--- config.mk ---
export PLATFORM = asap7
export DESIGN_NAME = sweep_controller
export DESIGN_NICKNAME = d
export VERILOG_FILES = /design/src/rtl/sweep_pkg.sv /design/src/rtl/sweep_controller_settle_timer.sv /design/src/rtl/sweep_controller.sv
export SDC_FILE = /design/constraint.sdc
export NUM_CORES = 1
export LEC_CHECK = 0
export BUFFER_PORTS_ARGS = -buffer_cell BUFx3_ASAP7_75t_R
export CAP_MARGIN = 15
export CORE_ASPECT_RATIO = 0.8
export CORE_UTILIZATION = 40
export CORNER = BC
export DETAILED_ROUTE_END_ITERATION = 10
export PLACE_DENSITY = 0.58
export SETUP_SLACK_MARGIN = 5.0
export SLEW_MARGIN = 20
export SYNTH_ARGS = -nofsm -noshare
export SYNTH_HDL_FRONTEND = slang
export SYNTH_HIERARCHICAL = 1
export SYNTH_MINIMUM_KEEP_SIZE = 0
export SYNTH_SLANG_ARGS = --single-unit
--- constraint.sdc ---
# times in ps, capacitances in fF
create_clock -name clk -period 320 [get_ports clk]
set_clock_uncertainty 15 [all_clocks]
set_input_delay 32 -clock clk [delete_from_list [all_inputs] [get_ports clk]]
set_output_delay 32 -clock clk [all_outputs]
set_load 0.5 [all_outputs]
--- src/rtl/sweep_pkg.sv ---
// Shared definitions for the servo max-power sweep controller:
// state codes, the sample comparison slice and a width helper.
package sweep_pkg;

   localparam int STATE_W = 4;

   typedef enum logic [STATE_W-1:0] {
      ST_IDLE    = 4'd0,
      ST_MOVE    = 4'd1,
      ST_SETTLE  = 4'd2,
      ST_REQ     = 4'd3,
      ST_WAIT    = 4'd4,
      ST_CMP     = 4'd5,
      ST_PARK    = 4'd6,
      ST_PSETTLE = 4'd7,
      ST_DONE    = 4'd8
   } state_t;

   // Bits of a sample that take part in comparisons; the low lsb bits are noise.
   function automatic logic [31:0] cmp_slice(input logic [31:0] v, input int lsb);
      return v >> lsb;
   endfunction

   // Ceiling log2, used to size down-counters.
   function automatic int clog2(input longint unsigned n);
      int r;
      r = 0;
      while ((64'd1 << r) < n) r++;
      return r;
   endfunction

endpackage

--- src/rtl/sweep_controller_settle_timer.sv ---
// Settling down-counter shared by the per-position settle and the final park
// settle. A load pulse arms it; expired is high on the last of SETTLE_CYCLES
// cycles following the load.
module settle_timer
   import sweep_pkg::*;
#(
   parameter int SETTLE_CYCLES = 1000000
) (
   input  logic clk,
   input  logic rst_n,
   input  logic load,
   output logic expired
);

   localparam int CNT_W = (clog2(SETTLE_CYCLES) < 1) ? 1 : clog2(SETTLE_CYCLES);
   localparam logic [CNT_W-1:0] LOAD_VAL = CNT_W'(SETTLE_CYCLES - 1);

   logic [CNT_W-1:0] cnt;

   // Count down from SETTLE_CYCLES-1 to zero after each load, then hold.
   always_ff @(posedge clk or negedge rst_n) begin
      if (!rst_n) begin
         cnt <= '0;
      end else if (load) begin
         cnt <= LOAD_VAL;
      end else if (cnt != '0) begin
         cnt <= cnt - CNT_W'(1);
      end
   end

   assign expired = (cnt == '0);

endmodule

--- src/rtl/sweep_controller.sv ---
// Max-power sweep sequencer: steps the servo over POS_MIN..POS_MAX, settles,
// takes one ADC sample per position, tracks the maximum, then parks the servo
// at the best position and reports it.
// Optional build macro SWEEP_ADC_TIMEOUT_EN adds an ADC wait timeout with a
// sticky err flag; without it WAIT blocks until adc_valid and err is tied low.
module sweep_controller
   import sweep_pkg::*;
#(
   parameter int ADC_W          = 10,
   parameter int CMP_LSB        = 4,
   parameter int POS_W          = 8,
   parameter int POS_MIN        = 0,
   parameter int POS_MAX        = 180,
   parameter int SETTLE_CYCLES  = 1000000,
   parameter int TIMEOUT_CYCLES = 4096
) (
   input  logic             clk,
   input  logic             rst_n,
   input  logic             start,
   input  logic [ADC_W-1:0] adc_data,
   input  logic             adc_valid,
   output logic             adc_req,
   output logic [POS_W-1:0] servo_pos,
   output logic [POS_W-1:0] best_pos,
   output logic [ADC_W-1:0] best_val,
   output logic             busy,
   output logic             done,
   output logic             err
);

   localparam logic [POS_W-1:0] P_MIN = POS_W'(POS_MIN);
   localparam logic [POS_W-1:0] P_MAX = POS_W'(POS_MAX);

   state_t           state, next_state;
   logic [POS_W-1:0] cur_pos, run_pos;
   logic [ADC_W-1:0] run_val, sample;
   logic             first_flag;
   logic             settle_load, settle_expired;
   logic             update;
   logic             adc_req_nxt, busy_nxt, done_nxt;
   logic             wait_expired;
   logic             keep_result;

   settle_timer #(
      .SETTLE_CYCLES(SETTLE_CYCLES)
   ) u_settle (
      .clk    (clk),
      .rst_n  (rst_n),
      .load   (settle_load),
      .expired(settle_expired)
   );

`ifdef SWEEP_ADC_TIMEOUT_EN
   localparam int TO_W = (clog2(TIMEOUT_CYCLES) < 1) ? 1 : clog2(TIMEOUT_CYCLES);

   logic [TO_W-1:0] wait_cnt;

   assign wait_expired = (wait_cnt == TO_W'(TIMEOUT_CYCLES - 1));
   assign keep_result  = ~err;

   // Count cycles spent in WAIT; restarts every time WAIT is entered.
   always_ff @(posedge clk or negedge rst_n) begin
      if (!rst_n) begin
         wait_cnt <= '0;
      end else if (state != ST_WAIT) begin
         wait_cnt <= '0;
      end else if (!adc_valid && !wait_expired) begin
         wait_cnt <= wait_cnt + TO_W'(1);
      end
   end

   // Sticky timeout flag: set on an expired ADC wait, cleared by the next accepted start.
   always_ff @(posedge clk or negedge rst_n) begin
      if (!rst_n) begin
         err <= 1'b0;
      end else if (state == ST_IDLE && start) begin
         err <= 1'b0;
      end else if (state == ST_WAIT && !adc_valid && wait_expired) begin
         err <= 1'b1;
      end
   end
`else
   assign wait_expired = 1'b0;
   assign keep_result  = 1'b1;
   assign err          = 1'b0;
`endif

   // State register.
   always_ff @(posedge clk or negedge rst_n) begin
      if (!rst_n) begin
         state <= ST_IDLE;
      end else begin
         // NOTE: sequential state uses non-blocking assignments so every
         // register samples pre-edge values, independent of block order.
         state <= next_state;
      end
   end

   // Next-state logic.
   always_comb begin
      // NOTE: default first so every path assigns next_state and no latch is inferred.
      next_state = state;
      unique case (state)
         ST_IDLE:    if (start) next_state = ST_MOVE;
         ST_MOVE:    next_state = ST_SETTLE;
         ST_SETTLE:  if (settle_expired) next_state = ST_REQ;
         ST_REQ:     next_state = ST_WAIT;
         ST_WAIT: begin
            if (adc_valid)         next_state = ST_CMP;
            else if (wait_expired) next_state = ST_PARK;
         end
         ST_CMP:     next_state = (cur_pos == P_MAX) ? ST_PARK : ST_MOVE;
         ST_PARK:    next_state = ST_PSETTLE;
         ST_PSETTLE: if (settle_expired) next_state = ST_DONE;
         ST_DONE:    next_state = ST_IDLE;
         default:    next_state = ST_IDLE;
      endcase
   end

   // Output decode: timer arming, compare decision and next values of the registered strobes.
   always_comb begin
      settle_load = (state == ST_MOVE) || (state == ST_PARK);
      update      = (state == ST_CMP) &&
                    (!first_flag ||
                     (cmp_slice(32'(sample), CMP_LSB) > cmp_slice(32'(run_val), CMP_LSB)));
      adc_req_nxt = (next_state == ST_REQ);
      busy_nxt    = (next_state != ST_IDLE);
      done_nxt    = (next_state == ST_DONE);
   end

   // Datapath and registered outputs.
   always_ff @(posedge clk or negedge rst_n) begin
      if (!rst_n) begin
         adc_req    <= 1'b0;
         busy       <= 1'b0;
         done       <= 1'b0;
         servo_pos  <= P_MIN;
         best_pos   <= P_MIN;
         best_val   <= '0;
         cur_pos    <= P_MIN;
         run_pos    <= P_MIN;
         run_val    <= '0;
         sample     <= '0;
         first_flag <= 1'b0;
      end else begin
         adc_req <= adc_req_nxt;
         busy    <= busy_nxt;
         done    <= done_nxt;
         unique case (state)
            ST_IDLE: begin
               // A new sweep starts from scratch; nothing of the last run is carried over.
               if (start) begin
                  cur_pos    <= P_MIN;
                  run_pos    <= P_MIN;
                  run_val    <= '0;
                  first_flag <= 1'b0;
               end
            end
            ST_MOVE: servo_pos <= cur_pos;
            ST_WAIT: if (adc_valid) sample <= adc_data;
            ST_CMP: begin
               // Strict greater-than on the masked slice: ties keep the lower position.
               if (update) begin
                  run_val <= sample;
                  run_pos <= cur_pos;
               end
               first_flag <= 1'b1;
               if (cur_pos != P_MAX) cur_pos <= cur_pos + POS_W'(1);
            end
            ST_PARK: servo_pos <= run_pos;
            ST_PSETTLE: begin
               // Result becomes visible together with the done pulse.
               if (settle_expired && keep_result) begin
                  best_pos <= run_pos;
                  best_val <= run_val;
               end
            end
            default: ;
         endcase
      end
   end

endmodule

==> impl_results.md, run 1 <==
* Maximum clock rate at 3570 MHz
* RSZ-0062 raised after global routing: false
* Post-layout min period at 280 ps
* Die area at ~230 um^2
* # port buffers at 42
* Worst endpoint required time at 340 ps
* Avg Inst Size Synth at ~0.15 um^2
* Rel. slew slack at 50.4%
* Synth Instances at 457
* Worst Path Arrival at 300 ps
* Final setup fails at 0
* # diodes at 0
* CP Launch Type: flip-flop
* Cts hold-fix bufs at 33
* Netlist Area Pre-Place at 69.0 um^2
* Crit. End Element: flip-flop
* CTS H-tree lvls at 3
* First-pass GRT wire length at 2110 um
* Combinational group share of total power at 41.7%
* Clk pwr share at 17.6%
* HP Class: input pin to asynchronous set/reset pin
* Setup CP Type: flip-flop to flip-flop
* Clock Latency Late Sink at a little under 50 ps
* Yosys warnings at 33
* Root Driver: BUFx4
* Placed instance area at 77.0 um^2
* Outcome: completed
* Final period util at 87.6%
* Via Count at approximately 4,700
* Drt first pass iters at 4
* Starting density of the core at about 40%
* Hold_ws at approximately 2.6 ps
* Lkg Pwr at 39.4 nW
* Seq cells post-synth at a little under 90
* Total congestion overflow at 0
* P per Cell Area at roughly 17,000 nW/um^2
* Routed WL per cell at approximately 1.9 um
* Worst-Margin Slew at roughly 160 ps
* CTS buffer count at 9
* Largest vdd supply drop at 4080 uV
* Core outline area at 170 um^2
* Final Hold Fails at 0
* Max cap viols at 0
* Nets at 624
* Post-CTS sizing at 0
* Layout overhead on the synthesized area at 17.1%
* CTS clk-pin slew, worst paths at slightly below 20 ps
* # DRC at 0
* Seq/Total Area, Yosys at between 40 and 50%
* Dpl hpwl at 913 um
* CTS tree: built
* Internal power at 0.840 mW
* Reg-to-Reg Start: u_settle/cnt[16]$_DFFE_PN0P_
* Sw Ratio at 38.7%
* Pin count of the biggest net entering global routing at between 50 and 60
* CP max FO at 17
* Share of layout cells above drive strength 1 at between 30 and 40%
* Vias/cell at a little under 7
* Final ANT Viol Nets at 0
* Rows at 43
* Total track usage at 7.04%
* GP Congestion at between 0.5 and 0.6
* Worst Setup SP: u_settle/cnt[16]$_DFFE_PN0P_
* Initial detailed-routing violation count at 172
* # IOs at 44
* Flop pwr share at 40.7%
* Die height at 13.8 um
* Design Area, Final at 80.9 um^2
* Slew Limit Fails at 0
* Final wirelength at 1300 um
* Setup TNS at 0 ps
* Vias in the first global route at approximately 4,300
* CTS max path bufs at 2
* Setup bufs post-CTS at 0
* Synth cell types at between 40 and 50
* Main synth FF type: DFFASRHQNx1
* P_sw at 0.530 mW
* Clk sink count at 89
* Reg2reg setup slack at 40 ps
* Post-synth ARST share at between 90% and 100%
* DIE WIDTH at 16.7 um
[cells by family (layout without fill, tap and decap cells)]
family	count (synthesis)	after routing	synth area share, %
simple gates	137	137	20.1
compound gates	129	129	21.7
buf+inv	98	167	8.98
flops	89	89	48.9
other cells	3	90	0.190
fa+ha+maj	1	1	0.190
[critical path, stage by stage, from the launching register on]
cell and delay, ps:
DFFASRHQNx1 61, AND4x2 38, AND4x2 35, AND2x2 21, AND3x1 44, BUFx6f 27, OA21x2 19
[power groups by stage]
| stage | registers, mW | logic [mW] | clock network, mW |
|---|---|---|---|
| final | 0.557 | 0.571 | 0.241 |
| after CTS | 0.557 | 0.573 | 0.246 |
| after global placement | 0.567 | 0.531 | 0 |
| after floorplan | 0.537 | 0.506 | 0 |
| after detailed placement | 0.567 | 0.537 | 0 |
| after global routing | 0.565 | 0.602 | 0.256 |
[layout by cell type (no fill, tap or decap), types with 2 or more instances in the layout]
master	netlist	final
AND2x2	11	11
AND3x1	9	9
AND4x1	8	8
AND4x2	6	6
AND5x1	7	7
AND5x2	2	2
AO21x1	38	38
AO21x2	2	2
AOI211x1	4	4
AOI21x1	8	8
BUFx2	14	33
BUFx3	7	49
BUFx4	0	9
BUFx6f	5	3
DFFASRHQNx1	89	89
INVx1	65	65
INVx2	2	2
INVx4	0	2
NAND2x1	40	40
NAND3x1	6	6
NOR2x1	16	16
OA211x2	10	10
OA21x2	31	31
OA31x2	4	4
OAI21x1	8	8
OAI22x1	18	18
OR2x2	7	7
OR3x1	7	7
OR4x1	8	8
OR4x2	2	2
OR5x1	3	3
TIEHIx1	2	89
[worst paths after layout]
path	endpoint	depth (start not counted)
max in group asynchronous	best_val[3]$_DFFE_PN0P_	4
hold reg to reg	run_val[2]$_DFFE_PN0P_	1
setup reg to reg	best_val[3]$_DFFE_PN0P_	6
min in group clk	first_flag$_DFFE_PN0P_	3
hold / removal	u_settle/cnt[0]$_DFFE_PN0P_	4
setup / recovery	best_val[3]$_DFFE_PN0P_	6
[per-stage QoR]
step                instances  util (%)  setup WS (ps)  total power [mW]
floorplan                 544         -           57.2              1.04
global placement          652      45.3           48.8              1.10
detailed placement        652      45.3           47.4              1.10
CTS                       699      47.6           43.6              1.38
global route              699      47.6           34.7              1.42
finish                    699      47.6           39.7              1.37
[routing by layer]
layer	part of all wire (%)	GRT usage (%)	wire, um	vias up
M1	-	-	-	1773
M2	41	17.1	536	2694
M3	48	13.3	624	224
M4	8.0	2.37	104	30
M5	2.4	1.90	31	0
M6	0	0	0	0
M7	0	0	0	-
[final cells by class]
cell class	instances	area [um^2]
fill	896	89.0
sequential	89	33.7
multi-input combinational	267	29.0
timing repair buffer	85	7.13
tie	90	3.94
inverter	68	3.08
tap	86	2.51
clock buffer	10	1.15
clock inverter	4	0.350
[synth_stat cells, types with 7 or more instances]
master / count / area, um^2
AND2x2: 11 / 0.962
AND3x1: 9 / 0.787
AND4x1: 8 / 0.816
AND5x1: 7 / 0.816
AO21x1: 38 / 3.32
AOI21x1: 8 / 0.933
BUFx2: 14 / 1.02
BUFx3: 7 / 0.612
DFFASRHQNx1: 89 / 33.7
INVx1: 65 / 2.84
NAND2x1: 40 / 3.50
NOR2x1: 16 / 1.40
OA211x2: 10 / 1.17
OA21x2: 31 / 3.16
OAI21x1: 8 / 0.933
OAI22x1: 18 / 2.62
OR2x2: 7 / 0.612
OR3x1: 7 / 0.612
OR4x1: 8 / 0.816
[flip-flops by register name (all words and copies together), names as in the netlist, 3 cells and up]
signal,cells
u_settle/cnt,20
servo_pos,8
run_pos,8
run_val,10
sample,10
state,3
best_val,10
cur_pos,8
best_pos,8
No activity file was read; power rests on OpenSTA's default activity.
==> run 2: changes to the inputs <==
Settings changed: CTS_BUF_LIST set to BUFx4_ASAP7_75t_R BUFx8_ASAP7_75t_R, HOLD_SLACK_MARGIN set to 6.0.
Clock period 320 ps to 310 ps, I/O delays scaled along.
==> impl_results.md, run 2 (synthesis results as in run 1) <==
* Outcome: completed
* Pin count of the biggest net entering global routing at 47 (-16%)
* # port buffers at 42 (unchanged)
* Total track usage at 7.12% (+0.078 points)
* Worst endpoint required time at 330 ps (-10 ps)
* Clk sink count at 89 (unchanged)
* Rel. slew slack at 51.1% (+0.73 points)
* Maximum clock rate at 3680 MHz (+3.3%)
* Post-layout min period at 271 ps (-8.86 ps)
* Final ANT Viol Nets at 0 (unchanged)
* Root Driver: BUFx4
* Initial detailed-routing violation count at 109 (-37%)
* Max cap viols at 0 (unchanged)
* FF/Latch Area at 33.7 um^2 (unchanged)
* CP Launch Type: flip-flop
* CP max FO at 24 (+7)
* Max reg flops at 20 (unchanged)
* Share of layout cells above drive strength 1 at 31.0% (+0.68 points)
* RSZ-0062 raised after global routing: false
* Most frequent cells in the layout: DFFASRHQNx1 (89), TIEHIx1 (89), INVx1 (65), BUFx3 (53), NAND2x1 (40)
* P per Cell Area at 17,600 nW/um^2 (+3.8%)
* HP Class: input pin to flip-flop
* Final period util at 87.6% (about the same)
* CTS H-tree lvls at 3 (unchanged)
* First-pass GRT wire length at 2120 um (+0.19%)
* Die height at 13.8 um (unchanged)
* Layout overhead on the synthesized area at 17.6%
* # IOs at 44 (unchanged)
* Drt first pass iters at 3 (-1)
* Core occupancy in the finished layout at 47.8% (+0.20 points)
* CTS max path bufs at 2 (unchanged)
* Worst-Margin Slew at 156 ps (-2.33 ps)
* Via Count at 4,654 (-1.4%)
* Final setup fails at 0 (unchanged)
* CTS buffer count at 9 (unchanged)
* Final Hold Fails at 0 (unchanged)
* Routed WL per cell at 1.85 um (-0.39%)
* Largest reg by FF count: u_settle/cnt
* Area of the multi-input gates at 29.0 um^2 (unchanged)
* # diodes at 0 (unchanged)
* Total congestion overflow at 0 (unchanged)
* Setup bufs post-CTS at 0 (unchanged)
* Vias/cell at 6.60 (-2.3%)
* Starting density of the core at 40.6% (unchanged)
* GP Congestion at 0.538 (+1.5%)
* Setup TNS at 0 ps (unchanged)
* Worst Path Arrival at 291 ps (-9 ps)
* Core outline area at 170 um^2 (unchanged)
* Dpl hpwl at 916 um (+0.25%)
* Nets at 628 (+0.64%)
* Die area at 229 um^2 (unchanged)
* Reg2Reg Depth at 6 (unchanged)
* Setup CP Type: flip-flop to flip-flop
* Rows at 43 (unchanged)
* WHS Path Cells at 5
* CTS tree: built
* Crit. End Element: flip-flop
* DIE WIDTH at 16.7 um (unchanged)
* Vias in the first global route at 4,303 (+0.35%)
* Clock Latency Late Sink at 49 ps (about the same)
* Lkg Pwr at 39.6 nW (+0.50%)
* Final wirelength at 1300 um (+0.46%)
* Slew Limit Fails at 0 (unchanged)
* CTS clk-pin slew, worst paths at 21 ps (about the same)
* Largest vdd supply drop at 4490 uV (+10%)
* Fillers at 939 (+4.8%)
* # DRC at 0 (unchanged)
[run 2: changes by cell type in the layout (fill, tap and decap cells not counted)]
cell	change
BUFx3	+4
BUFx2	+2
INVx4	+1
BUFx4	+2
INVx5	-1
BUFx6f	-2
BUFx8	+1
BUFx12	-1
[run 2: worst paths after layout]
| kind | startpoint | end | slack [ps] |
|---|---|---|---|
| max | u_settle/cnt[16]$_DFFE_PN0P_ | best_val[7]$_DFFE_PN0P_ | 39 |
| min | adc_data[0] | sample[0]$_DFFE_PN0P_ | 12 |
| max reg2reg | u_settle/cnt[16]$_DFFE_PN0P_ | best_val[7]$_DFFE_PN0P_ | 39 |
| min reg2reg | sample[1]$_DFFE_PN0P_ | run_val[1]$_DFFE_PN0P_ | 25 |
| max in group asynchronous | rst_n | run_val[8]$_DFFE_PN0P_ | 203 |
| min in group asynchronous | rst_n | servo_pos[4]$_DFFE_PN0P_ | 14 |
[run 2: cell type report]
cell class / count / area share, %
Sequential cell: 89 / 41.6
Inverter: 68 / 3.79
Timing Repair Buffer: 89 / 9.03
Tie cell: 90 / 4.85
Clock inverter: 4 / 0.413
Clock buffer: 12 / 1.60
Tap cell: 86 / 3.09
Multi-Input combinational cell: 267 / 35.7
[run 2: metal layers]
layer / vias to the layer above / GRT usage (%) / routed length, um
M3: 208 / 13.7 / 632
M7: - / 0 / 0
M1: 1783 / - / -
M6: 0 / 0 / 0
M2: 2634 / 17.0 / 536
M4: 29 / 2.73 / 108
M5: 0 / 1.50 / 24
[run 2: power by group]
part	internal, mW	switching, mW	total (mW)
clock network	0.107	0.150	0.257
registers	0.462	0.107	0.569
logic	0.310	0.291	0.601
total	0.879	0.548	1.43
[run 2: per-stage QoR]
step	cells	area, um^2	worst slack [ps]	power [mW]	hold slack [ps]
after floorplan	544	72.8	47.2	1.08	-0.903
after global placement	654	77.0	49.9	1.14	24.8
after detailed placement	654	77.0	47.9	1.15	24.9
after CTS	705	81.2	45.2	1.44	9.85
after global routing	705	81.2	34.0	1.48	8.53
final	705	81.2	38.6	1.43	11.8
[run 2: critical path, stage by stage (launching register included)]
cell and delay, ps:
DFFASRHQNx1 61, AND4x2 38, AND4x2 36, AND2x2 21
AND3x1 20, BUFx3 28, OA21x2 25
[run 2: timing repair]
item / in CTS / in global routing
hold endpoints to repair: 56 / 0
gates resized for setup: 0 / 0
hold buffers: 35 / 0
